**config.mk**
```make
export PLATFORM = ihp-sg13g2
export DESIGN_NAME = mem_access_ctrl
export DESIGN_NICKNAME = d
export VERILOG_FILES = /design/src/rtl/mem_access_ctrl.sv
export SDC_FILE = /design/constraint.sdc
export NUM_CORES = 1
export LEC_CHECK = 0
export BUFFER_PORTS_ARGS = -buffer_cell sg13g2_buf_2
export CORE_ASPECT_RATIO = 1.1
export CORE_UTILIZATION = 49
export CTS_CLUSTER_DIAMETER = 40
export DETAILED_ROUTE_END_ITERATION = 6
export PLACE_DENSITY_LB_ADDON = 0.12
export SLEW_MARGIN = 15
export SYNTH_ARGS = -nofsm -noshare
export SYNTH_HDL_FRONTEND = slang
export SYNTH_SLANG_ARGS = --single-unit
```
**constraint.sdc**
```tcl
create_clock -name clk -period 1.5 [get_ports clk]
set_clock_uncertainty 0.2 [all_clocks]
set_input_delay 0.075 -clock clk [delete_from_list [all_inputs] [get_ports clk]]
set_output_delay 0.075 -clock clk [all_outputs]
set_load 0.01 [all_outputs]
```
**src/rtl/mem_access_ctrl.sv**
```systemverilog
// rtl/mem_access_ctrl.sv - MEM-stage data memory access controller with stall, timeout and error strobes
module mem_access_ctrl #(
    parameter int unsigned TIMEOUT = 15
) (
    input  logic        clk,
    input  logic        rst_n,
    input  logic        MemRead,
    input  logic        MemWrite,
    input  logic [31:0] Addr,
    input  logic [31:0] WData,
    input  logic        mem_ready,
    input  logic [31:0] mem_rdata,
    output logic        mem_req,
    output logic        mem_we,
    output logic [31:0] mem_addr,
    output logic [31:0] mem_wdata,
    output logic        Stall,
    output logic [31:0] RData,
    output logic        RDataValid,
    output logic        Error
);

    typedef enum logic [1:0] {
        IDLE = 2'd0,
        BUSY = 2'd1,
        DONE = 2'd2
    } state_t;

    localparam logic [7:0] LAST_CNT = 8'(TIMEOUT - 1);

    state_t      state_q;
    logic [7:0]  cnt_q;
    logic        mem_req_q;
    logic        mem_we_q;
    logic [31:0] mem_addr_q;
    logic [31:0] mem_wdata_q;
    logic [31:0] rdata_q;
    logic        rvalid_q;
    logic        error_q;

    logic op;
    logic illegal;

    assign op      = MemRead | MemWrite;
    assign illegal = (Addr[1:0] != 2'b00) | (MemRead & MemWrite);

    // The pipeline is frozen while a request waits to be accepted or is in flight;
    // DONE releases it so EX/MEM loads the next instruction at the end of that cycle.
    assign Stall = ((state_q == IDLE) & op) | (state_q == BUSY);

    always_ff @(posedge clk or negedge rst_n) begin
        if (!rst_n) begin
            state_q     <= IDLE;
            cnt_q       <= 8'd0;
            mem_req_q   <= 1'b0;
            mem_we_q    <= 1'b0;
            mem_addr_q  <= 32'd0;
            mem_wdata_q <= 32'd0;
            rdata_q     <= 32'd0;
            rvalid_q    <= 1'b0;
            error_q     <= 1'b0;
        end else begin
            rvalid_q <= 1'b0;
            error_q  <= 1'b0;
            case (state_q)
                IDLE: begin
                    if (op) begin
                        if (illegal) begin
                            error_q <= 1'b1;
                            state_q <= DONE;
                        end else begin
                            mem_addr_q  <= Addr;
                            mem_wdata_q <= WData;
                            mem_we_q    <= MemWrite;
                            mem_req_q   <= 1'b1;
                            cnt_q       <= 8'd0;
                            state_q     <= BUSY;
                        end
                    end
                end
                BUSY: begin
                    cnt_q <= cnt_q + 8'd1;
                    // A completion on the last allowed cycle wins over the timeout.
                    if (mem_ready) begin
                        if (!mem_we_q) begin
                            rdata_q  <= mem_rdata;
                            rvalid_q <= 1'b1;
                        end
                        mem_req_q <= 1'b0;
                        state_q   <= DONE;
                    end else if (cnt_q == LAST_CNT) begin
                        error_q   <= 1'b1;
                        rdata_q   <= 32'd0;
                        mem_req_q <= 1'b0;
                        state_q   <= DONE;
                    end
                end
                DONE: begin
                    state_q <= IDLE;
                end
                default: begin
                    state_q <= IDLE;
                end
            endcase
        end
    end

    assign mem_req    = mem_req_q;
    assign mem_we     = mem_we_q;
    assign mem_addr   = mem_addr_q;
    assign mem_wdata  = mem_wdata_q;
    assign RData      = rdata_q;
    assign RDataValid = rvalid_q;
    assign Error      = error_q;

endmodule
```
**ihp-sg13g2_excerpts/config.mk**
```make
# Some lines of ihp-sg13g2/config.mk
# The design's config.mk overrides what is set with ?=.
export DONT_USE_CELLS += \
sg13g2_lgcp_1 \
sg13g2_sighold \
sg13g2_slgcp_1 \
sg13g2_dfrbp_2
export MIN_ROUTING_LAYER    ?= Metal2
export MAX_ROUTING_LAYER    ?= Metal5
```
**ihp-sg13g2_excerpts/tech.lef**
```lef
# Some lines of ihp-sg13g2/lef/sg13g2_tech.lef
LAYER Metal1
  TYPE ROUTING ;
  DIRECTION HORIZONTAL ;
  PITCH 0.42 ;
  WIDTH 0.16 ;
END Metal1
LAYER Metal2
  TYPE ROUTING ;
  DIRECTION VERTICAL ;
  PITCH 0.48 ;
  WIDTH 0.20 ;
END Metal2
LAYER Metal3
  TYPE ROUTING ;
  DIRECTION HORIZONTAL ;
  PITCH 0.42 ;
  WIDTH 0.20 ;
END Metal3
LAYER Metal4
  TYPE ROUTING ;
  DIRECTION VERTICAL ;
  PITCH 0.48 ;
  WIDTH 0.20 ;
END Metal4
LAYER Metal5
  TYPE ROUTING ;
  DIRECTION HORIZONTAL ;
  PITCH 0.42 ;
  WIDTH 0.20 ;
END Metal5
# Some lines of ihp-sg13g2/lef/sg13g2_stdcell.lef
SITE CoreSite
  CLASS CORE ;
  SIZE 0.48 BY 3.78 ;
END CoreSite
```
**ihp-sg13g2_excerpts/setRC.tcl**
```tcl
# Some lines of ihp-sg13g2/setRC.tcl
# Resistance in kohm and capacitance in pF, per um of wire. Final timing uses extracted values instead.
set_layer_rc -layer Metal2 -resistance 2.53519E-03 -capacitance 1.69121E-04
set_layer_rc -layer Metal3 -resistance 1.54329E-03 -capacitance 1.82832E-04
set_layer_rc -layer Metal4 -resistance 6.31424E-04 -capacitance 1.66454E-04
set_layer_rc -layer Metal5 -resistance 6.84051E-04 -capacitance 8.57431E-05
set_wire_rc -signal -resistance 2.07259E-03 -capacitance 1.73072E-04
set_wire_rc -clock -resistance 2.48603E-03 -capacitance 1.44812E-04
```
**ihp-sg13g2_excerpts/cells.lib**
```liberty
/* Parts of the Liberty data used for synthesis and timing (excerpt, values as in the source).
   Cells: for some kinds of gate, the type with the most total area after synthesis of run 1. It
   also covers part of the worst setup path after layout of run 1. Some of that path's arcs have
   their delay table, in full. Where several tables fit an arc's edges, the slowest sets its delay;
   tables that set no delay on this path are left out. The other tables are samples, cut to their
   first index points. Other cells, attributes and tables are omitted. */
/* ihp-sg13g2/lib/sg13g2_stdcell_typ_1p20V_25C.lib */
library (sg13g2_stdcell_typ_1p20V_25C) {
  delay_model : table_lookup;
  capacitive_load_unit (1,pf);
  leakage_power_unit : "1pW";
  time_unit : "1ns";
  voltage_unit : "1V";
  nom_temperature : 25;
  nom_voltage : 1.2;
  operating_conditions (sg13g2_stdcell_typ_1p20V_25C) {
    process : 1;
    temperature : 25;
    voltage : 1.2;
  }
  lu_table_template (TIMING_DELAY_7x7ds1) {
    variable_1 : input_net_transition;
    variable_2 : total_output_net_capacitance;
  }
  power_lut_template (passive_POWER_7x1ds1) {
    variable_1 : input_transition_time;
  }
  cell (sg13g2_a21oi_1) {
    area : 9.072;
    cell_leakage_power : 114.477;
    pin (Y) {
      direction : "output";
      function : "!((A1*A2)+B1)";
    }
    pin (A1) {
      direction : "input";
      capacitance : 0.00301392;
      rise_capacitance : 0.00298592;
      fall_capacitance : 0.00304192;
    }
    pin (A2) {
      direction : "input";
      capacitance : 0.00304949;
      rise_capacitance : 0.00309582;
      fall_capacitance : 0.00300316;
    }
    pin (B1) {
      direction : "input";
      capacitance : 0.00287829;
      rise_capacitance : 0.0029488;
      fall_capacitance : 0.00280779;
    }
  }
  cell (sg13g2_and2_1) {
    area : 9.072;
    cell_leakage_power : 137.61;
    pin (X) {
      direction : "output";
      function : "(A*B)";
    }
    pin (A) {
      direction : "input";
      capacitance : 0.00254256;
      rise_capacitance : 0.00254437;
      fall_capacitance : 0.00254074;
    }
    pin (B) {
      direction : "input";
      capacitance : 0.00253612;
      rise_capacitance : 0.0025895;
      fall_capacitance : 0.00248274;
    }
  }
  cell (sg13g2_buf_16) {
    area : 45.36;
    cell_leakage_power : 1385.39;
    pin (X) {
      direction : "output";
      function : "A";
    }
    pin (A) {
      direction : "input";
      capacitance : 0.0170499;
      rise_capacitance : 0.0173358;
      fall_capacitance : 0.016764;
    }
  }
  cell (sg13g2_dfrbpq_1) {
    area : 48.9888;
    cell_leakage_power : 510.516;
    pin (Q) {
      direction : "output";
      function : "IQ";
    }
    pin (CLK) {
      direction : "input";
      capacitance : 0.00276968;
      rise_capacitance : 0.00296935;
      fall_capacitance : 0.00253673;
      internal_power () {
        rise_power (passive_POWER_7x1ds1) {
          index_1 ("0.0186, 0.0966, 0.174");
          values ( \
            "0.0110468, 0.0106605, 0.0106869" \
          );
        }
      }
    }
    pin (D) {
      direction : "input";
      capacitance : 0.00141962;
      rise_capacitance : 0.00140953;
      fall_capacitance : 0.00142972;
    }
    pin (RESET_B) {
      direction : "input";
      capacitance : 0.00508666;
      rise_capacitance : 0.00509659;
      fall_capacitance : 0.00507838;
    }
    ff (IQ,IQN) {
      clear : "RESET_B'";
      clocked_on : "CLK";
      next_state : "D";
    }
  }
  cell (sg13g2_mux2_1) {
    area : 18.144;
    cell_leakage_power : 246.339;
    pin (X) {
      direction : "output";
      function : "(!S*A0)+(S*A1)";
      timing () {
        related_pin : "S";
        timing_sense : negative_unate;
        timing_type : combinational;
        when : "(A0 * !A1)";
        cell_fall (TIMING_DELAY_7x7ds1) {
          index_1 ("0.0186, 0.0966, 0.174, 0.3294, 0.6408, 1.263, 2.5074");
          index_2 ("0.001, 0.0234, 0.039, 0.0648, 0.108, 0.18, 0.3");
          values ( \
            "0.138607, 0.204684, 0.240811, 0.299048, 0.395457, 0.555442, 0.821987", \
            "0.171992, 0.237997, 0.274246, 0.332492, 0.428918, 0.58914, 0.855724", \
            "0.193266, 0.259153, 0.295551, 0.353757, 0.450214, 0.610351, 0.876965", \
            "0.223782, 0.289763, 0.326061, 0.384371, 0.480781, 0.640974, 0.90745", \
            "0.268417, 0.334422, 0.370815, 0.429111, 0.525507, 0.685743, 0.952196", \
            "0.330238, 0.396961, 0.433315, 0.491585, 0.588106, 0.748273, 1.01484", \
            "0.412935, 0.481315, 0.517845, 0.576458, 0.672935, 0.833431, 1.0999" \
          );
        }
      }
    }
    pin (A0) {
      direction : "input";
      capacitance : 0.00278055;
      rise_capacitance : 0.00282301;
      fall_capacitance : 0.00273808;
    }
    pin (A1) {
      direction : "input";
      capacitance : 0.00288461;
      rise_capacitance : 0.0029269;
      fall_capacitance : 0.00284232;
    }
    pin (S) {
      direction : "input";
      capacitance : 0.00505031;
      rise_capacitance : 0.00509659;
      fall_capacitance : 0.00500403;
    }
  }
  cell (sg13g2_o21ai_1) {
    area : 9.072;
    pin (Y) {
      direction : "output";
      function : "!((A1+A2)*B1)";
      timing () {
        related_pin : "A2";
        timing_sense : negative_unate;
        timing_type : combinational;
        cell_rise (TIMING_DELAY_7x7ds1) {
          index_1 ("0.0186, 0.0966, 0.174, 0.3294, 0.6408, 1.263, 2.5074");
          index_2 ("0.001, 0.0234, 0.039, 0.0648, 0.108, 0.18, 0.3");
          values ( \
            "0.0584838, 0.216364, 0.323736, 0.501108, 0.797254, 1.29094, 2.11355", \
            "0.0878974, 0.251992, 0.359716, 0.537206, 0.834034, 1.32767, 2.1505", \
            "0.108542, 0.286795, 0.394957, 0.572486, 0.869307, 1.3633, 2.186", \
            "0.138326, 0.351492, 0.466028, 0.646014, 0.942668, 1.43697, 2.25916", \
            "0.182284, 0.454787, 0.590403, 0.787454, 1.09313, 1.58775, 2.4096", \
            "0.246029, 0.602823, 0.773941, 1.01491, 1.36082, 1.8818, 2.7062", \
            "0.341258, 0.812032, 1.03885, 1.34698, 1.78162, 2.39048, 3.28783" \
          );
        }
      }
    }
    pin (A1) {
      direction : "input";
      capacitance : 0.00337155;
      rise_capacitance : 0.00346418;
      fall_capacitance : 0.00327892;
    }
    pin (A2) {
      direction : "input";
      capacitance : 0.0033406;
      rise_capacitance : 0.00352754;
      fall_capacitance : 0.00315366;
    }
    pin (B1) {
      direction : "input";
      capacitance : 0.00320963;
      rise_capacitance : 0.00329962;
      fall_capacitance : 0.00311964;
    }
  }
}
```
; Use of the excerpt's cells after synthesis of run 1
[synth_cells_by_type]
columns = cell_type, n, area_um2
row1 = dfrbpq_1, 110, 5388.8
row2 = mux2_1, 95, 1723.7
row3 = and2_1, 36, 326.6
row4 = buf_16, 3, 136.1
row5 = a21oi_1, 12, 108.9
row6 = o21ai_1, 11, 99.8
row7 = other types (21), 61, 589.7
row8 = total, 328, 8373.5

; Slew, load and delay along the final worst setup path of run 1
; Extracted parasitics: loads include the wires, and delays are computed at the effective capacitance, not at the whole load.
[layout_launch]
path_type = reg2reg
launch_clk_at_ns = 0.3336
[layout_path_arcs]
columns = cell_type, arc, edge_in_out, wire_delay_in_ns, in_slew_ns, output_load_pF, cell_delay_ns
row1 = dfrbpq_1, CLK->Q, rise->rise, 0.0000, 0.0369, 0.0205, 0.2219
row2 = and2_1, B->X, rise->rise, 0.0003, 0.0906, 0.0078, 0.1205
row3 = nand4_1, C->Y, rise->fall, 0.0000, 0.0450, 0.0104, 0.1627
row4 = o21ai_1, A2->Y, fall->rise, 0.0001, 0.1455, 0.0097, 0.1679
row5 = buf_8, A->X, rise->rise, 0.0001, 0.1401, 0.0440, 0.1245
row6 = buf_1, A->X, rise->rise, 0.0011, 0.0390, 0.0266, 0.1331
row7 = mux2_1, S->X, rise->fall, 0.0001, 0.1146, 0.0033, 0.1837
[layout_capture]
arrival_time_ns = 1.4499
required_time_ns = 1.5188
path_slack_ns = 0.0689

==> metrics, run 1 <==
GRT Util Overall 10.6%; setup repair bufs after CTS 0; WP data required 1.52 ns; via/cell ratio 5.62; Antenna Diode Count 0; failing checks max-fanout violations; TritonCTS buffer count 17; max frequency 0.699 GHz; CTS tree built; Mapped Area 0.00837 sq mm; Final Slew Violations 0; num tapcells 0; port bufs 201; final core utilization 76.5%; setup TNS 0 ns; Fin. Hold Viols 0; antenna violations before repair 0; DR vias 3852; clk sink count 110; multi-input logic area 0.00267 sq mm; Setup CP Type reg2reg; Clock Tree Buf Depth 2; post-synthesis net count 429; Remaining DRCs 0; largest net degree at the start of global routing 17; WL Metal3 8680 microns; DR iter-0 viols 147; max-cap viol count 0; Die Ht 172 microns; average routed wire per standard cell 31.6 microns; Hold Path Class reg2reg; nets@finish 787; width of the die 160 microns; Reg area 0.00539 sq mm; Reg2Reg Setup Slack 0.07 ns; Antenna Violating Nets Remaining 0; DRT Pass-1 Iters 4; Syn-to-layout area delta 50.3%; Yosys reg bits 110; Metal4 WL 404 microns; crit-path max FO 8; Static Leakage 369 nW; H-tree levels 4; final WL 21700 microns; number of global-route vias before repair 4089; total congestion overflow 0; xor-xnor portion of the synthesized cell area 0.173%; warnings from Yosys 1; Compound-Gate Fraction of Synth Area 2.64%; wl on Metal2 12600 microns; Worst Tran Pin Value 0.262 ns; placeable core region 0.0164 sq mm; Row Count 35; clk slew on worst S/H paths 0.04 ns; pre-CTS setup slack 0.0724 ns; Hold Path Depth 1; pins over their fanout limit 1; share of layout cells above drive strength 1 36.3%; FILL cells 628; Final WS setup 0.0689 ns; routability cong. 0.587; status complete, but fails checks; worst vdd ir 0.0113 V; register area share after synthesis 64.4%; Crit. End Element flip-flop; RSZ-0062 raised after global routing no; post-synthesis simple-gate area fraction 8.41%; final period utilization 95.4%; CP arrival 1.45 ns; Clock Tree Root buf_4; fin crit period 1.43 ns; crit path launch type flip-flop; Setup Viol. Count Final 0; Cells after Synth 328; reg2reg path depth 6; Initial Util 50.9%; Synth Area per Inst 25.5 sq um; post-synthesis mux area share 20.6%; hpwl dp 14700 microns; Worst-Skew Late Latency 0.33 ns; Power per Cell Area 774 mW/mm^2; library cells used by synthesis 27; die area 0.0275 sq mm; global-route wire length before repair 31800 microns; largest family of logic cells by synthesized area multiplexers; relative slew slack 89.5%; num ports 202
## flip-flops by register name (all words and copies together) (netlist names)
name,count
RData,32
mem_addr,32
mem_wdata,32
cnt_q,8
state_q,2
Error,1
RDataValid,1
mem_req,1
mem_we,1
## placed cells by master (no fill, tap or decap)
master,n
buf_2,214
dfrbpq_1,110
dlygate4sd3_1,103
mux2_1,95
and2_1,35
buf_1,27
buf_8,26
a21oi_1,12
o21ai_1,11
inv_1,9
nor2_1,6
nand2_1,5
or3_1,4
nor2b_1,3
nor3_1,3
nand2b_1,3
nand3_1,3
buf_4,3
nand3b_1,2
nand4_1,2
nor2_2,1
nor2b_2,1
xor2_1,1
nor4_2,1
and2_2,1
nand2_2,1
or3_2,1
a21o_1,1
and4_1,1
or2_1,1
## stage by stage
step / instances / instance area (sq um) / hold slack (ns) / power (W)
after floorplan: 328 / 8370 / -0.0280 / 0.00677
after global placement: 563 / 10500 / 0.0642 / 0.00797
after detailed placement: 564 / 10500 / 0.0648 / 0.00802
after CTS: 686 / 12600 / 0.0692 / 0.00969
after global routing: 686 / 12600 / 0.0609 / 0.0101
final: 686 / 12600 / 0.0736 / 0.00973
## final cells by class
class	instances	share of cell area [%]
Clock buffer	17	3.11
Multi-Input combinational cell	194	21.2
Timing Repair Buffer	356	32.5
Inverter	7	0.303
Sequential cell	110	42.8
Clock inverter	2	0.0865
## final timing paths
check | startpoint | endpoint
min | mem_addr[0]$_DFFE_PN0P_ | mem_addr[0]$_DFFE_PN0P_
min in group asynchronous | rst_n | RData[10]$_DFFE_PN0P_
max in group asynchronous | rst_n | mem_wdata[6]$_DFFE_PN0P_
max | cnt_q[3]$_DFFE_PN0P_ | RData[16]$_DFFE_PN0P_
min reg2reg | mem_addr[0]$_DFFE_PN0P_ | mem_addr[0]$_DFFE_PN0P_
max reg2reg | cnt_q[3]$_DFFE_PN0P_ | RData[16]$_DFFE_PN0P_
## Yosys cell counts
master	n	area share, %
or3_2	1	0.17
nand3_1	3	0.33
nor2_2	1	0.13
a21oi_1	12	1.3
nand4_1	2	0.26
inv_1	7	0.46
and4_1	1	0.17
a21o_1	1	0.15
nor2b_2	1	0.15
or3_1	4	0.61
buf_1	5	0.43
dfrbpq_1	110	64
nor3_1	3	0.33
nor4_2	1	0.26
buf_2	7	0.76
xor2_1	1	0.17
nor2_1	6	0.52
o21ai_1	11	1.2
or2_1	1	0.11
buf_16	3	1.6
nand3b_1	2	0.30
and2_1	36	3.9
buf_8	2	0.56
nor2b_1	3	0.33
nand2b_1	3	0.33
nand2_1	6	0.52
mux2_1	95	21
## logic make-up (layout without fill, tap and decap cells)
logic type / after synthesis / after routing
flip-flops: 110 / 110
multiplexers: 95 / 95
AND/OR/NAND/NOR: 74 / 74
AO/OA/AOI/OAI: 24 / 24
buffers and inverters: 24 / 382
XOR/XNOR: 1 / 1
## repair_timing
item	4_1_cts	5_1_grt
setup endpoints to repair	0	3
gates resized for setup	0	3
hold endpoints to repair	118	0
hold buffers	103	0
## where the power goes
| group | switching, W | internal, W | total, W |
|---|---|---|---|
| combinational | 0.000988 | 0.00137 | 0.00235 |
| sequential | 0.000403 | 0.00548 | 0.00588 |
| clock | 0.000690 | 0.000809 | 0.00150 |
| total | 0.00208 | 0.00765 | 0.00973 |
## metal layers
metal | part of all wire (%) | global-route usage, %
Metal5 | 0 | 0
Metal4 | 1.9 | 0.188
Metal2 | 58 | 29.6
Metal3 | 40 | 14.6
## worst max-delay path: stages, from the launching register on
cell and delay (ns):
dfrbpq_1 0.22, and2_1 0.12, nand4_1 0.16, o21ai_1 0.17
buf_8 0.12, buf_1 0.13, mux2_1 0.18
Note: power is estimated with default switching activity, not from simulation.
==> run 2, diff against run 1 <==
--- a/config.mk
+++ b/config.mk
@@ -7,7 +7,7 @@
 export LEC_CHECK = 0
 export BUFFER_PORTS_ARGS = -buffer_cell sg13g2_buf_2
 export CORE_ASPECT_RATIO = 1.1
-export CORE_UTILIZATION = 49
+export CORE_UTILIZATION = 53
 export CTS_CLUSTER_DIAMETER = 40
 export DETAILED_ROUTE_END_ITERATION = 6
 export PLACE_DENSITY_LB_ADDON = 0.12
==> constraint.sdc (replaced) <==
create_clock -name clk -period 1.9 [get_ports clk]
set_clock_uncertainty 0.2 [all_clocks]
set_input_delay 0.095 -clock clk [delete_from_list [all_inputs] [get_ports clk]]
set_output_delay 0.095 -clock clk [all_outputs]
set_load 0.01 [all_outputs]
==> run 2 against run 1 <==
  * Combinational power is 23% lower
  * Sequential power is 21% lower
  * Final cell count is 0.29% lower
  * Final area is 1.3% lower
  * Largest power group unchanged
  * Setup slack better by 0.040 ns
  * The flow still finishes with violations (max-fanout violations)
==> metrics, run 2 (same netlist as run 1, synthesis figures left out) <==
status complete, but fails checks; failing checks max-fanout violations; TritonCTS buffer count 17; Worst-Skew Late Latency 0.33 ns; max frequency 0.558 GHz; num ports 202; clk sink count 110; DR vias 3753; RSZ-0062 raised after global routing no; final WL 21200 microns; Metal3 Track Usage GR 15.2%; Pint 0.00602 W; slowest CP cell dlygate4sd3_1; setup TNS 0 ns; most used cell, CP dlygate4sd3_1; die area 0.0258 sq mm; Static Leakage 312 nW; sw frac 21.2%; max-cap viol count 0; Antenna Diode Count 0; Clock Tree Root buf_4; Setup CP Type reg2reg; most common cell after layout, fill and taps aside buf_2; Initial Util 54.5%; Fin. Hold Viols 0; num tapcells 0; Syn-to-layout area delta 48.3%; CP arrival 1.81 ns; Final Slew Violations 0; GRT Util Overall 11.1%; switching pwr 0.00162 W; Clock Tree Buf Depth 2; setup repair bufs after CTS 0; H-tree levels 4; Setup Viol. Count Final 0; crit path launch type flip-flop; Antenna Violating Nets Remaining 0; global-route wire length before repair 31500 microns; placeable core region 0.0154 sq mm; WP data required 1.92 ns; worst vdd ir 0.00678 V; final period utilization 94.2%; DR iter-0 viols 198; CTS tree built; Crit. End Element flip-flop; Final Instance Area 0.0124 sq mm; cells along the critical path nor4_2 > dlygate4sd3_1 > nand2_2 > mux2_1 > dlygate4sd3_1; combinational share of power 23.7%; Power per Cell Area 615 mW/mm^2; Die Ht 167 microns; Row Count 34; Hold Path Class in2reg; antenna violations before repair 0; largest net degree at the start of global routing 17; port bufs 201; hpwl dp 14400 microns; Hold WS 0.0150 ns; Worst Tran Pin Value 0.276 ns; relative slew slack 89.0%; fin crit period 1.79 ns; pre-CTS setup slack 0.166 ns; nets@finish 785; average routed wire per standard cell 31.1 microns; DP Area 0.0103 sq mm; Crit path max-delay family buffers and inverters; Clock power frac 15.4%; via/cell ratio 5.49; clk slew on worst S/H paths 0.04 ns; share of layout cells above drive strength 1 34.1%; Top Usage Layer GRT Metal2; sequential power share 61.0%; Metal2 Usage GRT 30.7%; pins over their fanout limit 1; worst path bufs/invs 2; total congestion overflow 0; routability cong. 0.566; Final WS setup 0.109 ns; GR Util Metal4 0%; Remaining DRCs 0; commonest cells after routing, fill and taps aside 208 x buf_2, 110 x dfrbpq_1, 102 x dlygate4sd3_1; width of the die 155 microns; crit-path max FO 7; DRT Pass-1 Iters 4; number of global-route vias before repair 4021; crit-path max cell delay 0.43 ns
run 2: path summary, 6_finish.rpt:
check,end,cells past startpoint,slack (ns),start
max reg2reg,mem_we$_DFFE_PN0P_,5,0.11,state_q[0]$_DFFE_PN0P_
min reg2reg,mem_addr[0]$_DFFE_PN0P_,1,0.07,mem_addr[0]$_DFFE_PN0P_
max in group asynchronous,mem_wdata[3]$_DFFE_PN0P_,5,0.69,rst_n
min in group asynchronous,RData[20]$_DFFE_PN0P_,2,0.14,rst_n
max,mem_we$_DFFE_PN0P_,5,0.11,state_q[0]$_DFFE_PN0P_
min,mem_wdata[25]$_DFFE_PN0P_,4,0.02,Addr[1]
run 2: stage by stage:
step | total power (W) | util [%] | std cells
CTS | 0.00760 | 80.8 | 684
finish | 0.00763 | 80.8 | 684
floorplan | 0.00534 | - | 328
global placement | 0.00626 | 67.3 | 562
detailed placement | 0.00630 | 67.4 | 563
global route | 0.00793 | 80.8 | 684
run 2: worst reg2reg max path, stage delays in order (launching register included):
cell	delay (ns)
dfrbpq_1	0.23
nor4_2	0.17
dlygate4sd3_1	0.43
nand2_2	0.12
mux2_1	0.15
dlygate4sd3_1	0.38
run 2: metal layers:
layer,vias up,wire length [microns]
Metal5,-,0
Metal2,1766,12800
Metal3,56,8060
Metal1,1931,-
Metal4,0,393
run 2: layout make-up:
class	instances	area [sq um]
Timing Repair Buffer	354	3920
Sequential cell	110	5390
Multi-Input combinational cell	194	2670
Clock buffer	17	392
Inverter	7	38.1
Clock inverter	2	10.9
Fill cell	529	2940
run 2: timing repair:
action | in CTS | in global routing
hold buffers | 102 | 0
endpoints found under the hold margin | 119 | 0
setup endpoints to repair | 0 | 1
gates resized for setup | 0 | 1
run 2: power by group through the flow:
stage	sequential [W]	combinational [W]	clock (W)
3_5_place_dp	0.00467	0.00163	0
4_1_cts	0.00463	0.00179	0.00118
3_3_place_gp	0.00464	0.00162	0
5_1_grt	0.00473	0.00194	0.00127
6_report	0.00465	0.00181	0.00117
2_1_floorplan	0.00478	0.000566	0
